The PDK used here is ASAP7 with modified .lib files: the timing, capacitance and power values were changed, while the .lef, .gds and wire RC files are unchanged. All results below are for the modified .lib, and differ from what the original PDK gives.

==> src/rtl/wishbone_p_decoder_if.sv <==
// rtl/wishbone_p_decoder_if.sv - pipelined Wishbone master-side and slave-side bus bundle for the decoder
interface wishbone_p_decoder_if #(
    parameter int DATA_WIDTH  = 32,
    parameter int ADDR_WIDTH  = 32,
    parameter int GRANULARITY = 8,
    parameter int SLAVE_COUNT = 4
);
    localparam int SEL_W = DATA_WIDTH / GRANULARITY;

    logic [ADDR_WIDTH-1:0]             m_adr_i;
    logic [DATA_WIDTH-1:0]             m_dat_i;
    logic                              m_we_i;
    logic [SEL_W-1:0]                  m_sel_i;
    logic                              m_stb_i;
    logic                              m_cyc_i;
    logic [DATA_WIDTH-1:0]             m_dat_o;
    logic                              m_ack_o;
    logic                              m_stall_o;
    logic [ADDR_WIDTH-1:0]             s_adr_o;
    logic [DATA_WIDTH-1:0]             s_dat_o;
    logic                              s_we_o;
    logic [SEL_W-1:0]                  s_sel_o;
    logic [SLAVE_COUNT-1:0]            s_stb_o;
    logic [SLAVE_COUNT-1:0]            s_cyc_o;
    logic [SLAVE_COUNT*DATA_WIDTH-1:0] s_dat_i;
    logic [SLAVE_COUNT-1:0]            s_ack_i;
    logic [SLAVE_COUNT-1:0]            s_stall_i;

    // The decoder itself is the slave of the upstream master.
    modport slave (
        input  m_adr_i, m_dat_i, m_we_i, m_sel_i, m_stb_i, m_cyc_i,
        input  s_dat_i, s_ack_i, s_stall_i,
        output m_dat_o, m_ack_o, m_stall_o,
        output s_adr_o, s_dat_o, s_we_o, s_sel_o, s_stb_o, s_cyc_o
    );

    modport master (
        output m_adr_i, m_dat_i, m_we_i, m_sel_i, m_stb_i, m_cyc_i,
        output s_dat_i, s_ack_i, s_stall_i,
        input  m_dat_o, m_ack_o, m_stall_o,
        input  s_adr_o, s_dat_o, s_we_o, s_sel_o, s_stb_o, s_cyc_o
    );
endinterface

==> src/rtl/wishbone_p_decoder.sv <==
// rtl/wishbone_p_decoder.sv - 1-to-N pipelined Wishbone address decoder with in-order ack return
module wishbone_p_decoder #(
    parameter int                              DATA_WIDTH      = 32,
    parameter int                              ADDR_WIDTH      = 32,
    parameter int                              GRANULARITY     = 8,
    parameter int                              SLAVE_COUNT     = 4,
    parameter logic [SLAVE_COUNT*ADDR_WIDTH-1:0] SLAVE_BASE    = '0,
    parameter logic [SLAVE_COUNT*ADDR_WIDTH-1:0] SLAVE_MASK    = '0,
    parameter int                              MAX_OUTSTANDING = 4
) (
    input  logic                 clk_i,
    input  logic                 rst_i,
    wishbone_p_decoder_if.slave  bus
);
    localparam int CNT_W = $clog2(MAX_OUTSTANDING + 1);
    localparam int TGT_W = $clog2(SLAVE_COUNT + 1);
    localparam logic [TGT_W-1:0] DFLT_TGT = TGT_W'(SLAVE_COUNT);

    if (!(GRANULARITY == 8 || GRANULARITY == 16 || GRANULARITY == 32)) begin : g_bad_gran
        $fatal(1, "wishbone_p_decoder: GRANULARITY must be 8, 16 or 32");
    end
    if (SLAVE_COUNT < 1) begin : g_bad_count
        $fatal(1, "wishbone_p_decoder: SLAVE_COUNT must be >= 1");
    end
    if (MAX_OUTSTANDING < 1) begin : g_bad_outst
        $fatal(1, "wishbone_p_decoder: MAX_OUTSTANDING must be >= 1");
    end

    logic [CNT_W-1:0]       r_cnt;
    logic [TGT_W-1:0]       r_cur_tgt;
    logic                   r_dflt_ack;
    logic [TGT_W-1:0]       w_tgt;
    logic                   w_req;
    logic                   w_block;
    logic                   w_slv_stall;
    logic                   w_accept;
    logic                   w_ret_ack;
    logic [DATA_WIDTH-1:0]  w_ret_dat;

    // Descending scan so the lowest matching index is the one left standing.
    always_comb begin
        w_tgt = DFLT_TGT;
        for (int k = SLAVE_COUNT - 1; k >= 0; k--) begin
            if ((bus.m_adr_i & SLAVE_MASK[k*ADDR_WIDTH +: ADDR_WIDTH]) ==
                SLAVE_BASE[k*ADDR_WIDTH +: ADDR_WIDTH]) begin
                w_tgt = TGT_W'(k);
            end
        end
    end

    always_comb begin
        w_slv_stall = 1'b0;
        for (int k = 0; k < SLAVE_COUNT; k++) begin
            if (w_tgt == TGT_W'(k)) w_slv_stall = bus.s_stall_i[k];
        end
    end

    assign w_req    = bus.m_cyc_i & bus.m_stb_i;
    assign w_block  = (r_cnt == CNT_W'(MAX_OUTSTANDING)) |
                      ((r_cnt != '0) & (w_tgt != r_cur_tgt));
    assign bus.m_stall_o = w_req & (w_block | w_slv_stall);
    assign w_accept = w_req & ~bus.m_stall_o;

    always_comb begin
        bus.s_stb_o = '0;
        bus.s_cyc_o = '0;
        for (int k = 0; k < SLAVE_COUNT; k++) begin
            bus.s_stb_o[k] = w_req & (w_tgt == TGT_W'(k)) & ~w_block;
            bus.s_cyc_o[k] = bus.m_cyc_i &
                             (((w_tgt == TGT_W'(k)) & bus.m_stb_i & ~w_block) |
                              ((r_cnt != '0) & (r_cur_tgt == TGT_W'(k))));
        end
    end

    assign bus.s_adr_o = bus.m_adr_i;
    assign bus.s_dat_o = bus.m_dat_i;
    assign bus.s_we_o  = bus.m_we_i;
    assign bus.s_sel_o = bus.m_sel_i;

    // Only the slave owning the outstanding transfers may answer.
    always_comb begin
        w_ret_ack = 1'b0;
        w_ret_dat = '0;
        for (int k = 0; k < SLAVE_COUNT; k++) begin
            if (r_cur_tgt == TGT_W'(k)) begin
                w_ret_ack = bus.s_ack_i[k];
                w_ret_dat = bus.s_dat_i[k*DATA_WIDTH +: DATA_WIDTH];
            end
        end
        if (r_cur_tgt == DFLT_TGT) w_ret_ack = r_dflt_ack;
    end

    assign bus.m_ack_o = (r_cnt != '0) & w_ret_ack;
    assign bus.m_dat_o = (r_cnt != '0) ? w_ret_dat : '0;

    always_ff @(posedge clk_i) begin
        if (rst_i) begin
            r_cnt      <= '0;
            r_cur_tgt  <= '0;
            r_dflt_ack <= 1'b0;
        end else begin
            if (w_accept) r_cur_tgt <= w_tgt;
            if (!bus.m_cyc_i) begin
                r_cnt      <= '0;
                r_dflt_ack <= 1'b0;
            end else begin
                r_cnt      <= r_cnt + CNT_W'(w_accept) - CNT_W'(bus.m_ack_o);
                r_dflt_ack <= w_accept & (w_tgt == DFLT_TGT);
            end
        end
    end
endmodule

==> src/flat_wrapper.sv <==
// flat-port wrapper written by rule: the top's interface ports become plain ports
module wishbone_p_decoder_flat 
#(
    parameter int                              DATA_WIDTH      = 32,
    parameter int                              ADDR_WIDTH      = 32,
    parameter int                              GRANULARITY     = 8,
    parameter int                              SLAVE_COUNT     = 4,
    parameter logic [SLAVE_COUNT*ADDR_WIDTH-1:0] SLAVE_BASE    = '0,
    parameter logic [SLAVE_COUNT*ADDR_WIDTH-1:0] SLAVE_MASK    = '0,
    parameter int                              MAX_OUTSTANDING = 4
)
  (clk_i, rst_i, bus_m_adr_i, bus_m_dat_i, bus_m_we_i, bus_m_sel_i, bus_m_stb_i, bus_m_cyc_i, bus_s_dat_i, bus_s_ack_i, bus_s_stall_i, bus_m_dat_o, bus_m_ack_o, bus_m_stall_o, bus_s_adr_o, bus_s_dat_o, bus_s_we_o, bus_s_sel_o, bus_s_stb_o, bus_s_cyc_o);
  wishbone_p_decoder_if #(.DATA_WIDTH(DATA_WIDTH), .ADDR_WIDTH(ADDR_WIDTH), .GRANULARITY(GRANULARITY), .SLAVE_COUNT(SLAVE_COUNT)) bus_i ();
  input  logic clk_i;
  input  logic rst_i;
  input wire logic [$bits(bus_i.m_adr_i)-1:0] bus_m_adr_i;
  input wire logic [$bits(bus_i.m_dat_i)-1:0] bus_m_dat_i;
  input wire logic [$bits(bus_i.m_we_i)-1:0] bus_m_we_i;
  input wire logic [$bits(bus_i.m_sel_i)-1:0] bus_m_sel_i;
  input wire logic [$bits(bus_i.m_stb_i)-1:0] bus_m_stb_i;
  input wire logic [$bits(bus_i.m_cyc_i)-1:0] bus_m_cyc_i;
  input wire logic [$bits(bus_i.s_dat_i)-1:0] bus_s_dat_i;
  input wire logic [$bits(bus_i.s_ack_i)-1:0] bus_s_ack_i;
  input wire logic [$bits(bus_i.s_stall_i)-1:0] bus_s_stall_i;
  output wire logic [$bits(bus_i.m_dat_o)-1:0] bus_m_dat_o;
  output wire logic [$bits(bus_i.m_ack_o)-1:0] bus_m_ack_o;
  output wire logic [$bits(bus_i.m_stall_o)-1:0] bus_m_stall_o;
  output wire logic [$bits(bus_i.s_adr_o)-1:0] bus_s_adr_o;
  output wire logic [$bits(bus_i.s_dat_o)-1:0] bus_s_dat_o;
  output wire logic [$bits(bus_i.s_we_o)-1:0] bus_s_we_o;
  output wire logic [$bits(bus_i.s_sel_o)-1:0] bus_s_sel_o;
  output wire logic [$bits(bus_i.s_stb_o)-1:0] bus_s_stb_o;
  output wire logic [$bits(bus_i.s_cyc_o)-1:0] bus_s_cyc_o;
  assign bus_i.m_adr_i = bus_m_adr_i;
  assign bus_i.m_dat_i = bus_m_dat_i;
  assign bus_i.m_we_i = bus_m_we_i;
  assign bus_i.m_sel_i = bus_m_sel_i;
  assign bus_i.m_stb_i = bus_m_stb_i;
  assign bus_i.m_cyc_i = bus_m_cyc_i;
  assign bus_i.s_dat_i = bus_s_dat_i;
  assign bus_i.s_ack_i = bus_s_ack_i;
  assign bus_i.s_stall_i = bus_s_stall_i;
  assign bus_m_dat_o = bus_i.m_dat_o;
  assign bus_m_ack_o = bus_i.m_ack_o;
  assign bus_m_stall_o = bus_i.m_stall_o;
  assign bus_s_adr_o = bus_i.s_adr_o;
  assign bus_s_dat_o = bus_i.s_dat_o;
  assign bus_s_we_o = bus_i.s_we_o;
  assign bus_s_sel_o = bus_i.s_sel_o;
  assign bus_s_stb_o = bus_i.s_stb_o;
  assign bus_s_cyc_o = bus_i.s_cyc_o;
  wishbone_p_decoder #(.DATA_WIDTH(DATA_WIDTH), .ADDR_WIDTH(ADDR_WIDTH), .GRANULARITY(GRANULARITY), .SLAVE_COUNT(SLAVE_COUNT), .SLAVE_BASE(SLAVE_BASE), .SLAVE_MASK(SLAVE_MASK), .MAX_OUTSTANDING(MAX_OUTSTANDING)) u_core (.clk_i(clk_i), .rst_i(rst_i), .bus(bus_i));
endmodule
==> config.mk <==
export PLATFORM = asap7
export DESIGN_NAME = wishbone_p_decoder_flat
export DESIGN_NICKNAME = d
export VERILOG_FILES = /design/src/rtl/wishbone_p_decoder_if.sv /design/src/rtl/wishbone_p_decoder.sv /design/src/flat_wrapper.sv
export SDC_FILE = /design/constraint.sdc
export NUM_CORES = 1
export LEC_CHECK = 0
export BUFFER_PORTS_ARGS = -buffer_cell BUFx2_ASAP7_75t_R
export CAP_MARGIN = 20
export CORE_MARGIN = 1.5
export CORE_UTILIZATION = 21
export CORNER = WC
export DETAILED_ROUTE_END_ITERATION = 10
export PLACE_DENSITY = 0.82
export SLEW_MARGIN = 20
export SYNTH_ARGS = -nofsm -noshare
export SYNTH_HDL_FRONTEND = slang
export SYNTH_SLANG_ARGS = --single-unit
export WC_NLDM_LIB_FILES = /design/modified/asap7sc7p5t_AO_RVT_SS_nldm_211120.lib /design/modified/asap7sc7p5t_INVBUF_RVT_SS_nldm_220122.lib /design/modified/asap7sc7p5t_OA_RVT_SS_nldm_211120.lib /design/modified/asap7sc7p5t_SIMPLE_RVT_SS_nldm_211120.lib /design/modified/asap7sc7p5t_SEQ_RVT_SS_nldm_220123.lib
==> constraint.sdc <==
# times in ps, capacitances in fF
create_clock -name clk_i -period 370 [get_ports clk_i]
set_input_delay 37 -clock clk_i [delete_from_list [all_inputs] [get_ports clk_i]]
set_output_delay 37 -clock clk_i [all_outputs]
set_load 0.5 [all_outputs]
==> asap7_excerpts/config.mk <==
# Excerpt of asap7/config.mk
# The design's config.mk overrides what is set with ?=.
export DONT_USE_CELLS          = *x1p*_ASAP7* *xp*_ASAP7*
export DONT_USE_CELLS          += SDF* ICG*
export IO_PLACER_H             ?= M4
export IO_PLACER_V             ?= M5
export PLACE_DENSITY ?= 0.60
export MIN_ROUTING_LAYER       ?= M2
export MIN_CLK_ROUTING_LAYER   ?= M4
export MAX_ROUTING_LAYER       ?= M7
==> asap7_excerpts/tech.lef <==
# Excerpt of asap7/lef/asap7_tech_1x_201209.lef
LAYER M1
  TYPE ROUTING ;
  DIRECTION VERTICAL ;
  PITCH 0.036 ;
  WIDTH 0.018 ;
END M1
LAYER M2
  TYPE ROUTING ;
  DIRECTION HORIZONTAL ;
  WIDTH 0.018 ;
  PITCH 0.045 0.036 ;
END M2
LAYER M3
  TYPE ROUTING ;
  DIRECTION VERTICAL ;
  PITCH 0.036 ;
  WIDTH 0.018 ;
END M3
LAYER M4
  TYPE ROUTING ;
  DIRECTION HORIZONTAL ;
  PITCH 0.048 ;
  WIDTH 0.024 ;
END M4
LAYER M5
  TYPE ROUTING ;
  DIRECTION VERTICAL ;
  PITCH 0.048 ;
  WIDTH 0.024 ;
END M5
LAYER M6
  TYPE ROUTING ;
  DIRECTION HORIZONTAL ;
  PITCH 0.064 ;
  WIDTH 0.032 ;
END M6
LAYER M7
  TYPE ROUTING ;
  DIRECTION VERTICAL ;
  PITCH 0.064 ;
  WIDTH 0.032 ;
  TYPE ROUTING ;
  DIRECTION VERTICAL ;
END M7
# Excerpt of asap7/lef/asap7sc7p5t_28_R_1x_220121a.lef
SITE asap7sc7p5t
  CLASS CORE ;
  SIZE 0.054 BY 0.270 ;
END asap7sc7p5t
==> asap7_excerpts/setRC.tcl <==
# Excerpt of asap7/setRC.tcl
# Resistance in kohm and capacitance in fF, per um of wire. Final timing uses extracted values instead.
set_layer_rc -layer M2 -resistance 4.62311E-02 -capacitance 1.84542E-01
set_layer_rc -layer M3 -resistance 3.63251E-02 -capacitance 1.53955E-01
set_layer_rc -layer M4 -resistance 2.03083E-02 -capacitance 1.89434E-01
set_layer_rc -layer M5 -resistance 1.93005E-02 -capacitance 1.71593E-01
set_layer_rc -layer M6 -resistance 1.18619E-02 -capacitance 1.76146E-01
set_layer_rc -layer M7 -resistance 1.25311E-02 -capacitance 1.47030E-01
set_wire_rc -signal -resistance 3.23151E-02 -capacitance 1.73323E-01
set_wire_rc -clock -resistance 5.13971E-02 -capacitance 1.44549E-01
==> asap7_excerpts/modified/cells.lib <==
/* modified .lib: these are not the original PDK's values */
/* Excerpt of the modified library that the flow read. It holds, for a selection of cell families,
   the type with the most instances after synthesis (run 1). It also covers part of the worst setup
   path after layout (run 1). Some of that path's arcs have their delay table, with only the index
   points near the path's slews and loads. Further tables are examples, with their first few index
   points only. All files have the units and conditions of the first. Other cells, attributes and
   tables are omitted. */
/* /design/modified/asap7sc7p5t_AO_RVT_SS_nldm_211120.lib (modified) */
library (asap7sc7p5t_AO_RVT_SS_nldm_211120) {
  delay_model : table_lookup;
  capacitive_load_unit (1,ff);
  leakage_power_unit : "1pW";
  time_unit : "1ps";
  voltage_unit : "1V";
  input_threshold_pct_fall : 50;
  input_threshold_pct_rise : 50;
  nom_voltage : 0.63;
  output_threshold_pct_fall : 50;
  output_threshold_pct_rise : 50;
  slew_lower_threshold_pct_fall : 10;
  slew_lower_threshold_pct_rise : 10;
  slew_upper_threshold_pct_fall : 90;
  slew_upper_threshold_pct_rise : 90;
  lu_table_template (delay_template_7x7_x1) {
    variable_1 : input_net_transition;
    variable_2 : total_output_net_capacitance;
  }
  cell (AOI21x1_ASAP7_75t_R) {
    area : 0.11664;
    leakage_power () {
      value : 2080.09;
    }
    pin (Y) {
      direction : output;
      function : "(!A1 * !B) + (!A2 * !B)";
      timing () {
        related_pin : "A1";
        timing_sense : negative_unate;
        timing_type : combinational;
        cell_rise (delay_template_7x7_x1) {
          index_1 ("5, 10, 20");
          index_2 ("0.36, 0.72, 1.44");
          values ( \
            "11.5627, 13.9226, 18.4664", \
            "12.7041, 15.0811, 19.6907", \
            "14.8641, 17.3572, 21.991" \
          );
        }
      }
    }
    pin (A1) {
      direction : input;
      capacitance : 0.957388;
      rise_capacitance : 0.949353;
      fall_capacitance : 0.957388;
    }
    pin (A2) {
      direction : input;
      capacitance : 0.823377;
      rise_capacitance : 0.823377;
      fall_capacitance : 0.821286;
    }
    pin (B) {
      direction : input;
      capacitance : 0.991706;
      rise_capacitance : 0.991706;
      fall_capacitance : 0.989743;
    }
  }
}
/* /design/modified/asap7sc7p5t_INVBUF_RVT_SS_nldm_220122.lib (modified) */
library (asap7sc7p5t_INVBUF_RVT_SS_nldm_211120) {
  lu_table_template (delay_template_7x7_x1) {
    variable_1 : input_net_transition;
    variable_2 : total_output_net_capacitance;
  }
  power_lut_template (power_template_7x7_x1) {
    variable_1 : input_transition_time;
    variable_2 : total_output_net_capacitance;
  }
  cell (BUFx12f_ASAP7_75t_R) {
    area : 0.26244;
    pin (Y) {
      direction : output;
      function : "A";
      timing () {
        related_pin : "A";
        timing_sense : positive_unate;
        timing_type : combinational;
        cell_rise (delay_template_7x7_x1) {
          index_1 ("40, 80");
          index_2 ("11.52, 23.04");
          values ( \
            "39.8512, 47.3211", \
            "49.8743, 57.5623" \
          );
        }
      }
    }
    pin (A) {
      direction : input;
      capacitance : 1.93645;
      rise_capacitance : 1.93645;
      fall_capacitance : 1.93559;
    }
  }
  cell (BUFx2_ASAP7_75t_R) {
    area : 0.0729;
    leakage_power () {
      value : 3696.36;
    }
    pin (Y) {
      direction : output;
      function : "A";
      timing () {
        related_pin : "A";
        timing_sense : positive_unate;
        timing_type : combinational;
        cell_rise (delay_template_7x7_x1) {
          index_1 ("5, 10, 20, 40");
          index_2 ("1.44, 2.88");
          values ( \
            "26.3597, 32.0812", \
            "28.4085, 34.1556", \
            "32.2888, 37.984", \
            "39.6382, 45.3556" \
          );
        }
      }
      internal_power () {
        related_pin : "A";
        rise_power (power_template_7x7_x1) {
          index_1 ("5, 10, 20");
          index_2 ("1.44, 2.88, 5.76");
          values ( \
            "0.202662, 0.211893, 0.219117", \
            "0.199861, 0.208782, 0.216083", \
            "0.193696, 0.201256, 0.208964" \
          );
        }
      }
    }
    pin (A) {
      direction : input;
      capacitance : 0.450785;
      rise_capacitance : 0.450785;
      fall_capacitance : 0.450674;
    }
  }
  cell (INVx1_ASAP7_75t_R) {
    area : 0.04374;
    leakage_power () {
      value : 664.729;
    }
    pin (Y) {
      direction : output;
      function : "!A";
      timing () {
        related_pin : "A";
        timing_sense : negative_unate;
        timing_type : combinational;
        cell_rise (delay_template_7x7_x1) {
          index_1 ("5, 10, 20");
          index_2 ("0.72, 1.44");
          values ( \
            "9.53859, 14.0384", \
            "11.2373, 15.7681", \
            "14.6016, 19.2276" \
          );
        }
      }
    }
    pin (A) {
      direction : input;
      capacitance : 0.515102;
      rise_capacitance : 0.515102;
      fall_capacitance : 0.51452;
    }
  }
}
/* /design/modified/asap7sc7p5t_OA_RVT_SS_nldm_211120.lib (modified) */
library (asap7sc7p5t_OA_RVT_SS_nldm_211120) {
  lu_table_template (delay_template_7x7_x1) {
    variable_1 : input_net_transition;
    variable_2 : total_output_net_capacitance;
  }
  cell (OA211x2_ASAP7_75t_R) {
    area : 0.11664;
    leakage_power () {
      value : 3883.37;
    }
    pin (Y) {
      direction : output;
      function : "(A1 * B * C) + (A2 * B * C)";
      timing () {
        related_pin : "A1";
        timing_sense : positive_unate;
        timing_type : combinational;
        cell_rise (delay_template_7x7_x1) {
          index_1 ("5, 10, 20");
          index_2 ("1.44, 2.88");
          values ( \
            "45.4007, 53.2301", \
            "47.0657, 54.8759", \
            "50.6192, 58.4522" \
          );
        }
      }
    }
    pin (A1) {
      direction : input;
      capacitance : 0.380115;
      rise_capacitance : 0.378045;
      fall_capacitance : 0.380115;
    }
    pin (A2) {
      direction : input;
      capacitance : 0.404379;
      rise_capacitance : 0.404379;
      fall_capacitance : 0.404001;
    }
    pin (B) {
      direction : input;
      capacitance : 0.306551;
      rise_capacitance : 0.306551;
      fall_capacitance : 0.302345;
    }
    pin (C) {
      direction : input;
      capacitance : 0.315131;
      rise_capacitance : 0.315131;
      fall_capacitance : 0.309346;
    }
  }
}
/* /design/modified/asap7sc7p5t_SIMPLE_RVT_SS_nldm_211120.lib (modified) */
library (asap7sc7p5t_SIMPLE_RVT_SS_nldm_211120) {
  lu_table_template (delay_template_7x7_x1) {
    variable_1 : input_net_transition;
    variable_2 : total_output_net_capacitance;
  }
  power_lut_template (power_template_7x7_x1) {
    variable_1 : input_transition_time;
    variable_2 : total_output_net_capacitance;
  }
  cell (AND2x2_ASAP7_75t_R) {
    area : 0.08748;
    leakage_power () {
      value : 2258.46;
    }
    pin (Y) {
      direction : output;
      function : "(A * B)";
      timing () {
        related_pin : "B";
        timing_sense : positive_unate;
        timing_type : combinational;
        cell_rise (delay_template_7x7_x1) {
          index_1 ("20, 40, 80");
          index_2 ("1.44, 2.88");
          values ( \
            "35.1628, 41.2259", \
            "41.8953, 47.9338", \
            "51.7544, 57.9711" \
          );
        }
      }
      internal_power () {
        related_pin : "B";
        rise_power (power_template_7x7_x1) {
          index_1 ("5, 10");
          index_2 ("1.44, 2.88");
          values ( \
            "0.176337, 0.18402", \
            "0.17418, 0.181355" \
          );
        }
      }
    }
    pin (A) {
      direction : input;
      capacitance : 0.443021;
      rise_capacitance : 0.443021;
      fall_capacitance : 0.432782;
    }
    pin (B) {
      direction : input;
      capacitance : 0.485484;
      rise_capacitance : 0.484989;
      fall_capacitance : 0.485484;
    }
  }
  cell (NAND2x1_ASAP7_75t_R) {
    area : 0.08748;
    leakage_power () {
      value : 1019.9;
    }
    pin (Y) {
      direction : output;
      function : "(!A) + (!B)";
    }
    pin (A) {
      direction : input;
      capacitance : 0.971144;
      rise_capacitance : 0.971144;
      fall_capacitance : 0.937041;
    }
    pin (B) {
      direction : input;
      capacitance : 0.970666;
      rise_capacitance : 0.97057;
      fall_capacitance : 0.970666;
    }
  }
  cell (NAND3x2_ASAP7_75t_R) {
    area : 0.2916;
    pin (Y) {
      direction : output;
      function : "(!A) + (!B) + (!C)";
      timing () {
        related_pin : "C";
        timing_sense : negative_unate;
        timing_type : combinational;
        cell_rise (delay_template_7x7_x1) {
          index_1 ("40, 80");
          index_2 ("1.44, 2.88");
          values ( \
            "48.1872, 55.2823", \
            "65.7449, 74.9508" \
          );
        }
      }
    }
    pin (A) {
      direction : input;
      capacitance : 2.5906;
      rise_capacitance : 2.5874;
      fall_capacitance : 2.5906;
    }
    pin (B) {
      direction : input;
      capacitance : 2.52973;
      rise_capacitance : 2.52973;
      fall_capacitance : 2.43843;
    }
    pin (C) {
      direction : input;
      capacitance : 2.31658;
      rise_capacitance : 2.31658;
      fall_capacitance : 2.20871;
    }
  }
  cell (NOR2x1_ASAP7_75t_R) {
    area : 0.08748;
    leakage_power () {
      value : 1284.9;
    }
    pin (Y) {
      direction : output;
      function : "(!A * !B)";
      timing () {
        related_pin : "A";
        timing_sense : negative_unate;
        timing_type : combinational;
        cell_rise (delay_template_7x7_x1) {
          index_1 ("5, 10, 20");
          index_2 ("0.72, 1.44, 2.88");
          values ( \
            "17.5703, 23.4294, 35.0198", \
            "19.6268, 25.5294, 37.1674", \
            "23.1868, 29.1335, 40.8423" \
          );
        }
      }
    }
    pin (A) {
      direction : input;
      capacitance : 0.73336;
      rise_capacitance : 0.712212;
      fall_capacitance : 0.73336;
    }
    pin (B) {
      direction : input;
      capacitance : 0.74541;
      rise_capacitance : 0.74541;
      fall_capacitance : 0.744066;
    }
  }
  cell (OR3x1_ASAP7_75t_R) {
    area : 0.08748;
    leakage_power () {
      value : 1526.21;
    }
    pin (Y) {
      direction : output;
      function : "(A) + (B) + (C)";
      timing () {
        related_pin : "A";
        timing_sense : positive_unate;
        timing_type : combinational;
        cell_rise (delay_template_7x7_x1) {
          index_1 ("5, 10");
          index_2 ("0.72, 1.44, 2.88");
          values ( \
            "28.1062, 35.2264, 48.8704", \
            "30.6542, 37.8095, 51.5177" \
          );
        }
      }
    }
    pin (A) {
      direction : input;
      capacitance : 0.52172;
      rise_capacitance : 0.52172;
      fall_capacitance : 0.521017;
    }
    pin (B) {
      direction : input;
      capacitance : 0.485358;
      rise_capacitance : 0.479094;
      fall_capacitance : 0.485358;
    }
    pin (C) {
      direction : input;
      capacitance : 0.485853;
      rise_capacitance : 0.477365;
      fall_capacitance : 0.485853;
    }
  }
  cell (TIELOx1_ASAP7_75t_R) {
    area : 0.04374;
    leakage_power () {
      value : 3.00312;
    }
    pin (L) {
      direction : output;
      function : "0";
    }
  }
  cell (XNOR2x1_ASAP7_75t_R) {
    area : 0.17496;
    leakage_power () {
      value : 6447.84;
    }
    pin (Y) {
      direction : output;
      function : "(A * B) + (!A * !B)";
      timing () {
        related_pin : "A";
        timing_sense : positive_unate;
        timing_type : combinational;
        when : "B";
        cell_rise (delay_template_7x7_x1) {
          index_1 ("5, 10, 20");
          index_2 ("0.72, 1.44");
          values ( \
            "45.7902, 51.3076", \
            "48.1179, 53.5071", \
            "53.6877, 58.8782" \
          );
        }
      }
    }
    pin (A) {
      direction : input;
      capacitance : 1.22593;
      rise_capacitance : 1.21541;
      fall_capacitance : 1.22593;
    }
    pin (B) {
      direction : input;
      capacitance : 1.23369;
      rise_capacitance : 1.22862;
      fall_capacitance : 1.23369;
    }
  }
}
/* /design/modified/asap7sc7p5t_SEQ_RVT_SS_nldm_220123.lib (modified) */
library (asap7sc7p5t_SEQ_RVT_SS_nldm_220123) {
  lu_table_template (delay_template_7x7) {
    variable_1 : input_net_transition;
    variable_2 : total_output_net_capacitance;
  }
  power_lut_template (passive_power_template_7x1) {
    variable_1 : input_transition_time;
  }
  cell (DFFHQNx1_ASAP7_75t_R) {
    area : 0.2916;
    leakage_power () {
      value : 4533.47;
    }
    pin (QN) {
      direction : output;
      function : "IQN";
      timing () {
        related_pin : "CLK";
        timing_sense : non_unate;
        timing_type : rising_edge;
        cell_fall (delay_template_7x7) {
          index_1 ("5, 10, 20, 40");
          index_2 ("2.88, 5.76, 11.52");
          values ( \
            "91.2327, 110.463, 141.974", \
            "93.0726, 112.308, 143.814", \
            "96.718, 115.961, 147.412", \
            "103.617, 122.863, 154.37" \
          );
        }
      }
    }
    pin (CLK) {
      direction : input;
      capacitance : 0.500235;
      rise_capacitance : 0.500155;
      fall_capacitance : 0.500235;
      internal_power () {
        when : "(!D * !QN)";
        fall_power (passive_power_template_7x1) {
          index_1 ("5, 10, 20");
          values ( \
            "0.654388, 0.651339, 0.645398" \
          );
        }
      }
    }
    pin (D) {
      direction : input;
      capacitance : 0.587693;
      rise_capacitance : 0.587693;
      fall_capacitance : 0.580896;
    }
    ff (IQN,IQNN) {
      clocked_on : "CLK";
      next_state : "!D";
    }
  }
}
The following results are with the modified .lib, not the original.
# Yosys cells after proc, flatten, opt, wreduce, memory -nomap -nowiden
# Cells that the tools add are included.
# op_classes
n_eq_ne,1
addsub,2
bitwise,12
mux,1
n_reduce_logical,2
# op_table
op,count
$mux W32,1
$and A1 B1 Y1,7
$add A3 B1 Y3,1
$eq A3 B3 Y1 const B,1
$not A1 Y1,3
$reduce_bool A3 Y1,1
$sub A3 B1 Y3,1
$or A1 B1 Y1,2
$reduce_or A2 Y1,1
# totals
out_inout_bits,111
inputBits,209
ff_bits,3
wordCells,19

# Logic depth before layout (Yosys ltp)
# Gate-level depths: netlist (run 1).
# depth
ltp_word,7
mapped_depth,6

# Worst setup path before layout (run 1)
# No wires, ideal clock.
# synth_timing
path_type,flip-flop to flip-flop
start,reg u_core.r_cnt[0]
end,reg u_core.r_cnt[2]
n_path_buf,2
t_arrival_ps,314.8
setup_time_ps,8.3
slack_ps,47.0
synth_period_minus_slack_ps,323.0
path_stages_with_launch,7
cell_sequence,DFFHQNx1 BUFx12f NOR2x2 AND3x2 NAND2x1 OA211x2 BUFx6f
# synth_between
elab_chain_cells,7
# synth_rtl
element,line,source
start: declaration,wishbone_p_decoder.sv:29,logic [CNT_W-1:0] r_cnt;
start signal: assignment,wishbone_p_decoder.sv:107,r_cnt <= r_cnt + CNT_W'(w_accept) - CNT_W'(bus.m_ack_o);
$eq A3 B3 Y1,wishbone_p_decoder.sv:59,assign w_block = (r_cnt == CNT_W'(MAX_OUTSTANDING)) |
$or A1 B1 Y1,wishbone_p_decoder.sv:61,assign bus.m_stall_o = w_req & (w_block | w_slv_stall);
$and A1 B1 Y1,wishbone_p_decoder.sv:61,
$not A1 Y1,wishbone_p_decoder.sv:62,assign w_accept = w_req & ~bus.m_stall_o;
$and A1 B1 Y1,wishbone_p_decoder.sv:62,
$add A3 B1 Y3,wishbone_p_decoder.sv:107,
$sub A3 B1 Y3 *,wishbone_p_decoder.sv:107,
# Every way passes the cells marked *; elsewhere a longest branch is shown, timed or not.
# A chain may end at the register's enable or synchronous reset.

# Final worst setup path (run 1)
# layout_timing
start,reg u_core.r_cnt[1]
end,out bus_m_dat_o[22]
# layout_between
elab_chain_cells,2
# layout_rtl
element,line,source
$reduce_bool A3 Y1,--,
$mux W32,wishbone_p_decoder.sv:94,assign bus.m_dat_o = (r_cnt != '0) ? w_ret_dat : '0;
end: declaration,flat_wrapper.sv:25,output wire logic [$bits(bus_i.m_dat_o)-1:0] bus_m_dat_o;
# Every way passes these cells.

# The excerpt's cells in the synthesized netlist (run 1)
# synth_cells_by_type
cell_type,count,total_area_um2
BUFx2,78,5.686
AND2x2,35,3.062
NAND2x1,4,0.350
DFFHQNx1,3,0.875
BUFx12f,3,0.787
OA211x2,3,0.350
NOR2x1,3,0.262
INVx1,3,0.131
XNOR2x1,2,0.350
AOI21x1,2,0.233
NAND3x2,1,0.292
OR3x1,1,0.087
TIELOx1,1,0.044
types not in the excerpt (7),9,0.991
all cells,148,13.501

# Worst setup path after layout (run 1), arc by arc
# Loads are pin plus wire capacitance. Wire resistance can move a delay away from a plain table lookup.
# layout_launch
path_type,flip-flop to output port
launch_clock_arrival_ps,54.9
# layout_path_arcs
cell_type,arc,edges,input_wire_delay_ps,input_transition_ps,fanout,output_load_fF,cell_delay_ps
DFFHQNx1,CLK->QN,rise->fall,0.0,17.2,2,2.91,95.8
NAND3x2,C->Y,fall->rise,0.2,56.0,2,2.58,61.5
BUFx12f,A->Y,rise->rise,0.2,65.1,32,18.41,48.3
AND2x2,B->Y,rise->rise,6.4,40.9,1,0.48,38.1
BUFx2,A->Y,rise->rise,0.0,13.4,1,0.97,27.8
# layout_path_end
t_arrival_ps,333.4
required_time_ps,333.0
slack_ps,-0.4

The following results are with the modified .lib, not the original.
==> summary.md, run 1 <==
| Metric | Value |
|---|---|
| FMAX | `2.70 GHz` |
| Largest net degree at the start of global routing | `33` |
| Max-cap violations | `0` |
| Unrepaired setup endpoints after global routing | `true` |
| Final worst setup slack | `-0.354 ps` |
| Die Span X | `11.0 um` |
| Placed Area | `14.5 um^2` |
| RR Startpoint | `u_core.r_cnt[0]` |
| Vias post-DR | `1082` |
| Fin nets | `367` |
| I/O Buffers | `73` |
| First-pass GRT wire length | `624 um` |
| Synth cell types | `20` |
| Biggest regs | `u_core.r_cnt (3)` |
| Worst Path Required | `333 ps` |
| Status | `finished, violations left` |
| Max clock buf depth | `2` |
| Synth area leaders | `BUFx2 42%, AND2x2 23%, DFFHQNx1 6.5%` |
| Synth Cell Area | `13.5 um^2` |
| Worst Hold Path Cells | `4` |
| Mean Syn Cell Area | `0.0912 um^2` |
| CP Capture Type | `output port` |
| Num rows | `29` |
| DP Wirelength | `418 um` |
| Count of final hold-check violations | `0` |
| Post-synthesis sequential area ratio | `6.48%` |
| Slew Limit Fails | `0` |
| Ant. Diodes | `0` |
| Post-Synthesis Cells | `148` |
| Place WS | `-1.86 ps` |
| Worst EP arrival | `333 ps` |
| Reg area | `0.889 um^2` |
| Yosys warns | `1` |
| Area Overhead vs Synth | `14.6%` |
| Clk sinks | `3` |
| Crit-path max FO | `32` |
| Detailed Route WL | `458 um` |
| Total global routing overflow | `0` |
| DRT Pass-1 Iters | `3` |
| End of the critical path | `bus_m_dat_o[22]` |
| Fillers | `301` |
| CTS tree | `done` |
| Final non-filler cell area | `15.5 um^2` |
| Die area | `121 um^2` |
| Crit start category | `flop` |
| Worst setup path class | `flop to output port` |
| Multi-input logic area | `5.89 um^2` |
| Core Util, Final | `24.7%` |
| CTS root buffer | `BUFx2` |
| Slew headroom | `75.1%` |
| Failing checks | `negative setup slack` |
| CTS Buf Count | `3` |
| Setup total negative slack | `-0.690 ps` |
| Share of cells above drive strength 1 | `83.4%` |
| Final Critical Period | `370 ps` |
| Largest Register | `u_core.r_cnt` |
| Leakage power | `427 nW` |
| WL per Instance | `2.13 um` |
| Gr usage total | `4.27%` |
| Number of hold buffers added after CTS | `0` |
| Synth top area share | `42.1%` |
| Clock skew | `2.79 ps` |
| Initial Util | `21.6%` |
| DR iter-0 viols | `1` |
| Largest register FFs | `3` |
| Peak VDD IR | `0.000444 V` |
| Ports | `320` |
| Setup slack, reg-to-reg | `7 ps` |
| Post-route ant nets | `0` |
| CP Launch Point | `u_core.r_cnt[1]` |
| Clock Latency Late Sink | `55 ps` |
| FF+latch count, synth | `3` |
| DRC viols | `0` |
| Core area | `62.6 um^2` |
| Via count of the first global-routing pass | `1044` |
| Clk slew on worst S/H paths | `17 ps` |
| Hold Path Class | `input pin to flop` |
| Slew @ Worst Pin | `79.7 ps` |
| Power per cell area | `2640 nW/um^2` |
| Die span in y | `11.0 um` |
| H-Tree Depth | `1` |
| Yosys top cell by area | `BUFx2` |
| Reg2reg end | `u_core.r_cnt[0]` |
| Final setup viols | `3` |
| Vias per cell | `5.03` |
| Final Cycle Share | `100%` |
| Gpl congestion | `0.535` |
| R2R depth | `6` |
-- routing by layer --
| layer | vias up | GRT usage (%) | part of all wire (%) | wire [um] |
|---|---|---|---|---|
| M7 | - | 0.670 | 1.7 | 8 |
| M6 | 8 | 2.40 | 5.0 | 23 |
| M5 | 30 | 4.79 | 18 | 81 |
| M4 | 129 | 5.26 | 28 | 127 |
| M3 | 108 | 4.43 | 23 | 105 |
| M2 | 424 | 5.99 | 24 | 112 |
| M1 | 383 | - | - | - |
-- cell usage in the layout (no fill, tap or decap), types with 2 or more instances in the layout --
master	instances
NOR2x1	3
INVx1	4
DFFHQNx1	2
NAND2x1	3
XNOR2x1	2
OA21x2	3
AND2x2	35
OA211x2	3
BUFx2	76
AOI21x1	2
TIELOx1	6
BUFx3	7
-- power by group --
group	leakage [nW]	switching, mW	internal, mW	total, mW
Combinational	409	0.00403	0.0113	0.0157
Clock	5.88	0.00404	0.00981	0.0139
Sequential	11.6	0.0000793	0.0112	0.0113
-- stage by stage --
stage / total power [mW] / hold slack (ps) / std cells
4_1_cts: 0.0411 / 46.2 / 214
2_1_floorplan: 0.0309 / 69.1 / 153
3_5_place_dp: 0.0266 / 74.0 / 206
6_report: 0.0409 / 45.1 / 215
3_3_place_gp: 0.0265 / 74.0 / 206
5_1_grt: 0.0422 / 50.0 / 215
-- how the worst min path moves through the flow --
| stage | from | end | slack [ps] |
|---|---|---|---|
| 5_1_grt | rst_i | u_core.r_cnt[1] | 50 |
| 2_1_floorplan | bus_m_cyc_i | u_core.r_cnt[1] | 69 |
| 3_5_place_dp | bus_m_adr_i[10] | bus_s_adr_o[10] | 74 |
| 4_1_cts | rst_i | u_core.r_cnt[1] | 46 |
| 6_report | rst_i | u_core.r_cnt[1] | 45 |
| 3_3_place_gp | bus_m_adr_i[10] | bus_s_adr_o[10] | 74 |
-- critical path: stages (launching register included) --
cell,delay [ps]
DFFHQNx1,96
NAND3x2,61
BUFx12f,48
AND2x2,38
BUFx2,28
-- repair_timing --
item | 4_1_cts | 5_1_grt
pin swaps | 2 | 2
endpoints found under the setup margin | 34 | 34
gates resized for setup | 2 | 1
setup buffers | 4 | 1
gates cloned | 0 | 0
-- kinds of logic (layout without fill, tap and decap cells) --
| family | Yosys count | after routing | share of synthesized area, % |
|---|---|---|---|
| buffers and inverters | 85 | 89 | 50.0 |
| AND/OR/NAND/NOR | 47 | 47 | 32.5 |
| AO/OA/AOI/OAI | 10 | 10 | 8.10 |
| flip-flops | 3 | 3 | 6.48 |
| XOR/XNOR | 2 | 2 | 2.59 |
| other | 1 | 6 | 0.324 |
-- final cells by class --
| type | count | area share, % |
|---|---|---|
| flip-flops and latches | 3 | 5.75 |
| clock inverters | 1 | 0.283 |
| inverters | 3 | 0.848 |
| repair buffers | 82 | 41.0 |
| well taps | 58 | 10.9 |
| tie cells | 6 | 1.70 |
| multi-input cells | 59 | 38.1 |
| clock buffers | 3 | 1.41 |
-- cell usage after synthesis (all sizes together) --
library cell	n
AND2	35
AND3	2
AO21	1
AOI21	2
BUF	82
DFFHQN	3
INV	3
NAND2	4
NAND3	1
NOR2	4
OA21	3
OA211	3
OAI21	1
OR3	1
TIELO	1
XNOR2	2
Power figures use the tool's default switching activity.
==> run 2: changes to the inputs <==
==> constraint.sdc (replaced) <==
# times in ps, capacitances in fF
create_clock -name clk_i -period 370 [get_ports clk_i]
set_input_delay 37 -clock clk_i [delete_from_list [all_inputs] [get_ports clk_i]]
set_output_delay 37 -clock clk_i [all_outputs]
set_load 5 [all_outputs]
The following results are with the modified .lib, not the original.
==> summary.md, run 2 (synthesis gave the netlist of run 1 again) <==
| Metric | Value |
|---|---|
| Hold Path Class | `input pin to flop` |
| Total global routing overflow | `0` |
| Worst Hold Path Cells | `4` |
| Crit-path max FO | `13` |
| Detailed Route WL | `494 um` |
| Setup slack, reg-to-reg | `11 ps` |
| Failing checks | `negative setup slack` |
| Max clock buf depth | `2` |
| Leakage power | `690 nW` |
| I/O Buffers | `73` |
| CP Capture Type | `output port` |
| Area Overhead vs Synth | `32.3%` |
| Worst setup path class | `flop to output port` |
| Die span in y | `11.0 um` |
| CTS root buffer | `BUFx2` |
| Power per cell area | `2660 nW/um^2` |
| Die area | `121 um^2` |
| Internal power | `0.0345 mW` |
| Max-cap violations | `0` |
| Die Span X | `11.0 um` |
| FMAX | `2.58 GHz` |
| Final Critical Period | `388 ps` |
| CTS tree | `done` |
| Clock Latency Late Sink | `53 ps` |
| DP Wirelength | `424 um` |
| DR iter-0 viols | `14` |
| Final worst setup slack | `-18.1 ps` |
| Placed Area | `14.6 um^2` |
| Clock Power Share | `28.5%` |
| H-Tree Depth | `1` |
| Most frequent cells in the layout | `41 x BUFx2, 34 x AND2x2, 30 x BUFx6f` |
| Leading cell type in the layout, fill and taps excluded | `BUFx2` |
| R2R depth | `6` |
| DRT Pass-1 Iters | `2` |
| Vias per cell | `5.07` |
| Fin nets | `366` |
| Initial Util | `21.6%` |
| Clk sinks | `3` |
| Count of final hold-check violations | `0` |
| Biggest regs | `u_core.r_cnt (3)` |
| Status | `finished, violations left` |
| Hold Path End | `u_core.r_cnt[1]` |
| Number of hold buffers added after CTS | `0` |
| Final Cycle Share | `105%` |
| Largest Register | `u_core.r_cnt` |
| Largest net degree at the start of global routing | `27` |
| Ant. Diodes | `0` |
| Core area | `62.6 um^2` |
| Seq pwr share | `23.8%` |
| Crit start category | `flop` |
| Gpl congestion | `0.523` |
| Ports | `320` |
| Vias post-DR | `1084` |
| Switching part of the total | `25.7%` |
| Clock skew | `2.01 ps` |
| Gr usage total | `4.39%` |
| Unrepaired setup endpoints after global routing | `true` |
| Via count of the first global-routing pass | `1052` |
| Slew headroom | `73.6%` |
| DRC viols | `0` |
| Switch Pwr | `0.0122 mW` |
| CTS Buf Count | `3` |
| First-pass GRT wire length | `643 um` |
| Largest register FFs | `3` |
| Worst EP arrival | `351 ps` |
| Core Util, Final | `28.5%` |
| Final setup viols | `34` |
| RR Startpoint | `u_core.r_cnt[0]` |
| Slew Limit Fails | `0` |
| Peak VDD IR | `0.000726 V` |
| WL per Instance | `2.31 um` |
| Worst Path Required | `333 ps` |
| Reg2reg end | `u_core.r_cnt[0]` |
| Final non-filler cell area | `17.9 um^2` |
| Combinational Power Share | `47.7%` |
| Num rows | `29` |
| Share of cells above drive strength 1 | `82.7%` |
| Slew @ Worst Pin | `84.5 ps` |
| Hold wc startpoint | `rst_i` |
| Clk slew on worst S/H paths | `15 ps` |
| Post-route ant nets | `0` |
-- run 2: cell types whose count changed in the layout (fill, tap and decap cells not counted) --
cell / delta
AND2x2: -1
AND2x4: +1
BUFx2: -35
BUFx3: -3
BUFx4f: +8
BUFx6f: +29
DFFHQNx1: +1
DFFHQNx2: -1
-- run 2: worst max-delay path by stage --
stage / from / to / slack [ps] / cells past startpoint
finish: u_core.r_cnt[1] / bus_m_dat_o[29] / -18 / 4
global route: u_core.r_cnt[1] / bus_m_dat_o[29] / -33 / 4
CTS: u_core.r_cnt[1] / bus_s_cyc_o[0] / -22 / 4
detailed placement: u_core.r_cnt[0] / u_core.r_cnt[0] / 12 / 5
global placement: u_core.r_cnt[0] / u_core.r_cnt[0] / 12 / 5
floorplan: u_core.r_cnt[0] / u_core.r_cnt[2] / 47 / 6
-- run 2: power groups by stage --
stage / Combinational [mW] / Sequential [mW] / Clock, mW
detailed placement: 0.0193 / 0.0115 / 0
global placement: 0.0192 / 0.0115 / 0
CTS: 0.0205 / 0.0113 / 0.0137
global route: 0.0234 / 0.0113 / 0.0144
floorplan: 0.0409 / 0.0115 / 0
finish: 0.0226 / 0.0113 / 0.0135
-- run 2: critical path, stage by stage, from the launching register on --
cell and delay [ps]:
DFFHQNx1 98, NAND3x2 69, BUFx6f 51, AND2x2 39
BUFx4f 35
-- run 2: routing by layer --
metal / track usage (%) / up-vias / wire length [um]
M5: 4.55 / 30 / 78
M4: 5.52 / 128 / 121
M7: 0.670 / - / 8
M1: - / 379 / -
M3: 4.93 / 110 / 132
M2: 5.99 / 429 / 129
M6: 2.40 / 8 / 23
-- run 2: through the flow --
step | std cells | total power, mW | TNS, ps | hold slack (ps) | setup WS (ps)
detailed placement | 207 | 0.0308 | 0 | 74.1 | 11.8
CTS | 212 | 0.0455 | -446 | 49.8 | -21.7
global route | 214 | 0.0491 | -821 | 50.8 | -33.0
floorplan | 153 | 0.0524 | 0 | 69.1 | 47.0
finish | 214 | 0.0474 | -320 | 50.0 | -18.1
global placement | 207 | 0.0307 | 0 | 74.1 | 12.2
-- run 2: timing repair --
item	CTS	global route
gates resized for setup	52	52
pin swaps	0	2
gates cloned	0	1
endpoints found under the setup margin	36	37
setup buffers	1	1
-- run 2: area by class of cell --
| cell class | instances | area (um^2) |
|---|---|---|
| clock buffer | 3 | 0.219 |
| sequential | 3 | 0.875 |
| clock inverter | 1 | 0.0437 |
| tap | 58 | 1.69 |
| fill | 290 | 44.7 |
| inverter | 3 | 0.131 |
| multi-input combinational | 59 | 5.95 |
| tie | 6 | 0.262 |
| timing repair buffer | 81 | 8.69 |
==> run 3: changes to the inputs <==
--- a/config.mk
+++ b/config.mk
@@ -8,10 +8,10 @@
 export BUFFER_PORTS_ARGS = -buffer_cell BUFx2_ASAP7_75t_R
 export CAP_MARGIN = 20
 export CORE_MARGIN = 1.5
-export CORE_UTILIZATION = 21
+export CORE_UTILIZATION = 19
 export CORNER = WC
 export DETAILED_ROUTE_END_ITERATION = 10
-export PLACE_DENSITY = 0.82
+export PLACE_DENSITY = 0.78
 export SLEW_MARGIN = 20
 export SYNTH_ARGS = -nofsm -noshare
 export SYNTH_HDL_FRONTEND = slang
==> constraint.sdc (replaced) <==
# times in ps, capacitances in fF
create_clock -name clk_i -period 320 [get_ports clk_i]
set_input_delay 32 -clock clk_i [delete_from_list [all_inputs] [get_ports clk_i]]
set_output_delay 32 -clock clk_i [all_outputs]
set_load 5 [all_outputs]
The following results are with the modified .lib, not the original.
==> summary.md, run 3 (synthesis gave the netlist of run 1 again) <==
| Metric | Value |
|---|---|
| Total global routing overflow | `0` |
| CP max stage delay | `96 ps` |
| Gpl congestion | `0.521` |
| Place WS | `-29.2 ps` |
| CTS tree | `done` |
| Crit start category | `flop` |
| Max-cap violations | `0` |
| Largest Register | `u_core.r_cnt` |
| WL per Instance | `2.26 um` |
| Slew headroom | `73.4%` |
| Clock skew | `2.52 ps` |
| Final Critical Period | `385 ps` |
| Leakage power | `778 nW` |
| Vias per cell | `5.02` |
| Largest net degree at the start of global routing | `15` |
| Clock Latency Late Sink | `55 ps` |
| Ant. Diodes | `0` |
| Clk slew on worst S/H paths | `17 ps` |
| Final setup viols | `39` |
| Crit path max-delay cell type | `DFFHQNx1` |
| I/O Buffers | `73` |
| Number of hold buffers added after CTS | `0` |
| Clk sinks | `3` |
| Crit-path max FO | `14` |
| Unrepaired setup endpoints after global routing | `true` |
| Worst Path Required | `288 ps` |
| Ports | `320` |
| Final Cycle Share | `120%` |
| Area Overhead vs Synth | `44.4%` |
| Die Span X | `11.4 um` |
| DP Wirelength | `409 um` |
| Delay-heaviest family, CP | `simple AND/OR/NAND/NOR gates` |
| Detailed Route WL | `494 um` |
| Post-route ant nets | `0` |
| Count of final hold-check violations | `0` |
| FMAX | `2.60 GHz` |
| Share of cells above drive strength 1 | `83.0%` |
| DRT Pass-1 Iters | `2` |
| Number of buffers and inverters on the critical path | `2` |
| Slew @ Worst Pin | `85.1 ps` |
| Failing checks | `negative setup slack` |
| Die area | `131 um^2` |
| Final worst setup slack | `-65.3 ps` |
| First-pass GRT wire length | `697 um` |
| DR iter-0 viols | `15` |
| CTS Buf Count | `3` |
| Via count of the first global-routing pass | `1138` |
| Worst setup path class | `flop to output port` |
| Core Util, Final | `28.8%` |
| Max clock buf depth | `2` |
| Biggest regs | `u_core.r_cnt (3)` |
| Status | `finished, violations left` |
| Num rows | `30` |
| Slew Limit Fails | `0` |
| Gr usage total | `4.41%` |
| Hold Path Class | `input pin to flop` |
| Largest register FFs | `3` |
| Initial Util | `19.9%` |
| DRC viols | `0` |
| Core area | `67.8 um^2` |
| H-Tree Depth | `1` |
| Fin nets | `369` |
| Critical Path, Cell by Cell | `NAND3x2 -> BUFx6f -> AND2x2 -> BUFx4f` |
| CP Capture Type | `output port` |
| Power per cell area | `2960 nW/um^2` |
| Most frequent cells in the layout | `40 x BUFx2, 40 x BUFx6f, 18 x AND2x4` |
| CTS root buffer | `BUFx2` |
| Die span in y | `11.4 um` |
| Peak VDD IR | `0.000703 V` |
| Worst EP arrival | `353 ps` |
| Vias post-DR | `1099` |
## run 3: cell count changes in the layout (fill, tap and decap cells not counted), sizes merged
| cell | previous run | this run |
|---|---|---|
| BUF | 84 | 87 |
## run 3: power by group
group / total, mW / internal (mW) / switching [mW] / leakage, nW
registers: 0.0130 / 0.0129 / 0.0000808 / 10.9
logic: 0.0286 / 0.0172 / 0.0107 / 761
clock network: 0.0161 / 0.0113 / 0.00473 / 5.88
## run 3: path summary, 6_finish.rpt
check | from | endpoint | slack (ps) | cells after the start
setup / recovery | u_core.r_cnt[2] | bus_m_dat_o[14] | -65 | 4
hold / removal | rst_i | u_core.r_cnt[1] | 42 | 4
setup reg to reg | u_core.r_cnt[0] | u_core.r_cnt[0] | -43 | 6
hold reg to reg | u_core.r_cnt[1] | u_core.r_cnt[1] | 171 | 4
## run 3: through the flow
stage / power [mW] / hold slack, ps / std cells / area [um^2] / setup TNS [ps]
2_1_floorplan: 0.0606 / 64.1 / 153 / 13.8 / 0
3_3_place_gp: 0.0357 / 64.1 / 210 / 14.9 / -454
3_5_place_dp: 0.0359 / 64.1 / 210 / 14.9 / -656
4_1_cts: 0.0564 / 40.6 / 219 / 18.3 / -2245
5_1_grt: 0.0594 / 42.7 / 219 / 19.5 / -2581
6_report: 0.0577 / 42.2 / 219 / 19.5 / -2039
## run 3: worst reg2reg max path: stages, from the launching register on
cell	delay [ps]
DFFHQNx1	97
BUFx3	50
BUFx6f	33
XNOR2x1	48
AND2x2	40
XNOR2x1	51
NOR2x1	24
## run 3: per-layer routing
| layer | vias to the layer above | routed length [um] | track usage (%) |
|---|---|---|---|
| M7 | - | 0 | 0 |
| M6 | 0 | 10 | 0.944 |
| M5 | 24 | 103 | 5.02 |
| M4 | 139 | 110 | 5.59 |
| M3 | 119 | 146 | 5.89 |
| M2 | 432 | 123 | 5.76 |
| M1 | 385 | - | - |
## run 3: layout make-up
type,instances,area (um^2)
timing repair buffer,84,9.17
fill,310,48.3
inverter,3,0.131
clock inverter,1,0.0437
clock buffer,3,0.219
multi-input combinational,59,7.04
tie,6,0.262
sequential,3,0.875
tap,60,1.75
## run 3: timing repair
action                     in CTS  in global routing
pin swaps                      14                 13
resized for setup              98                 34
setup buffers                   4                  0
gates cloned                    2                  0
setup endpoints to repair      39                 39
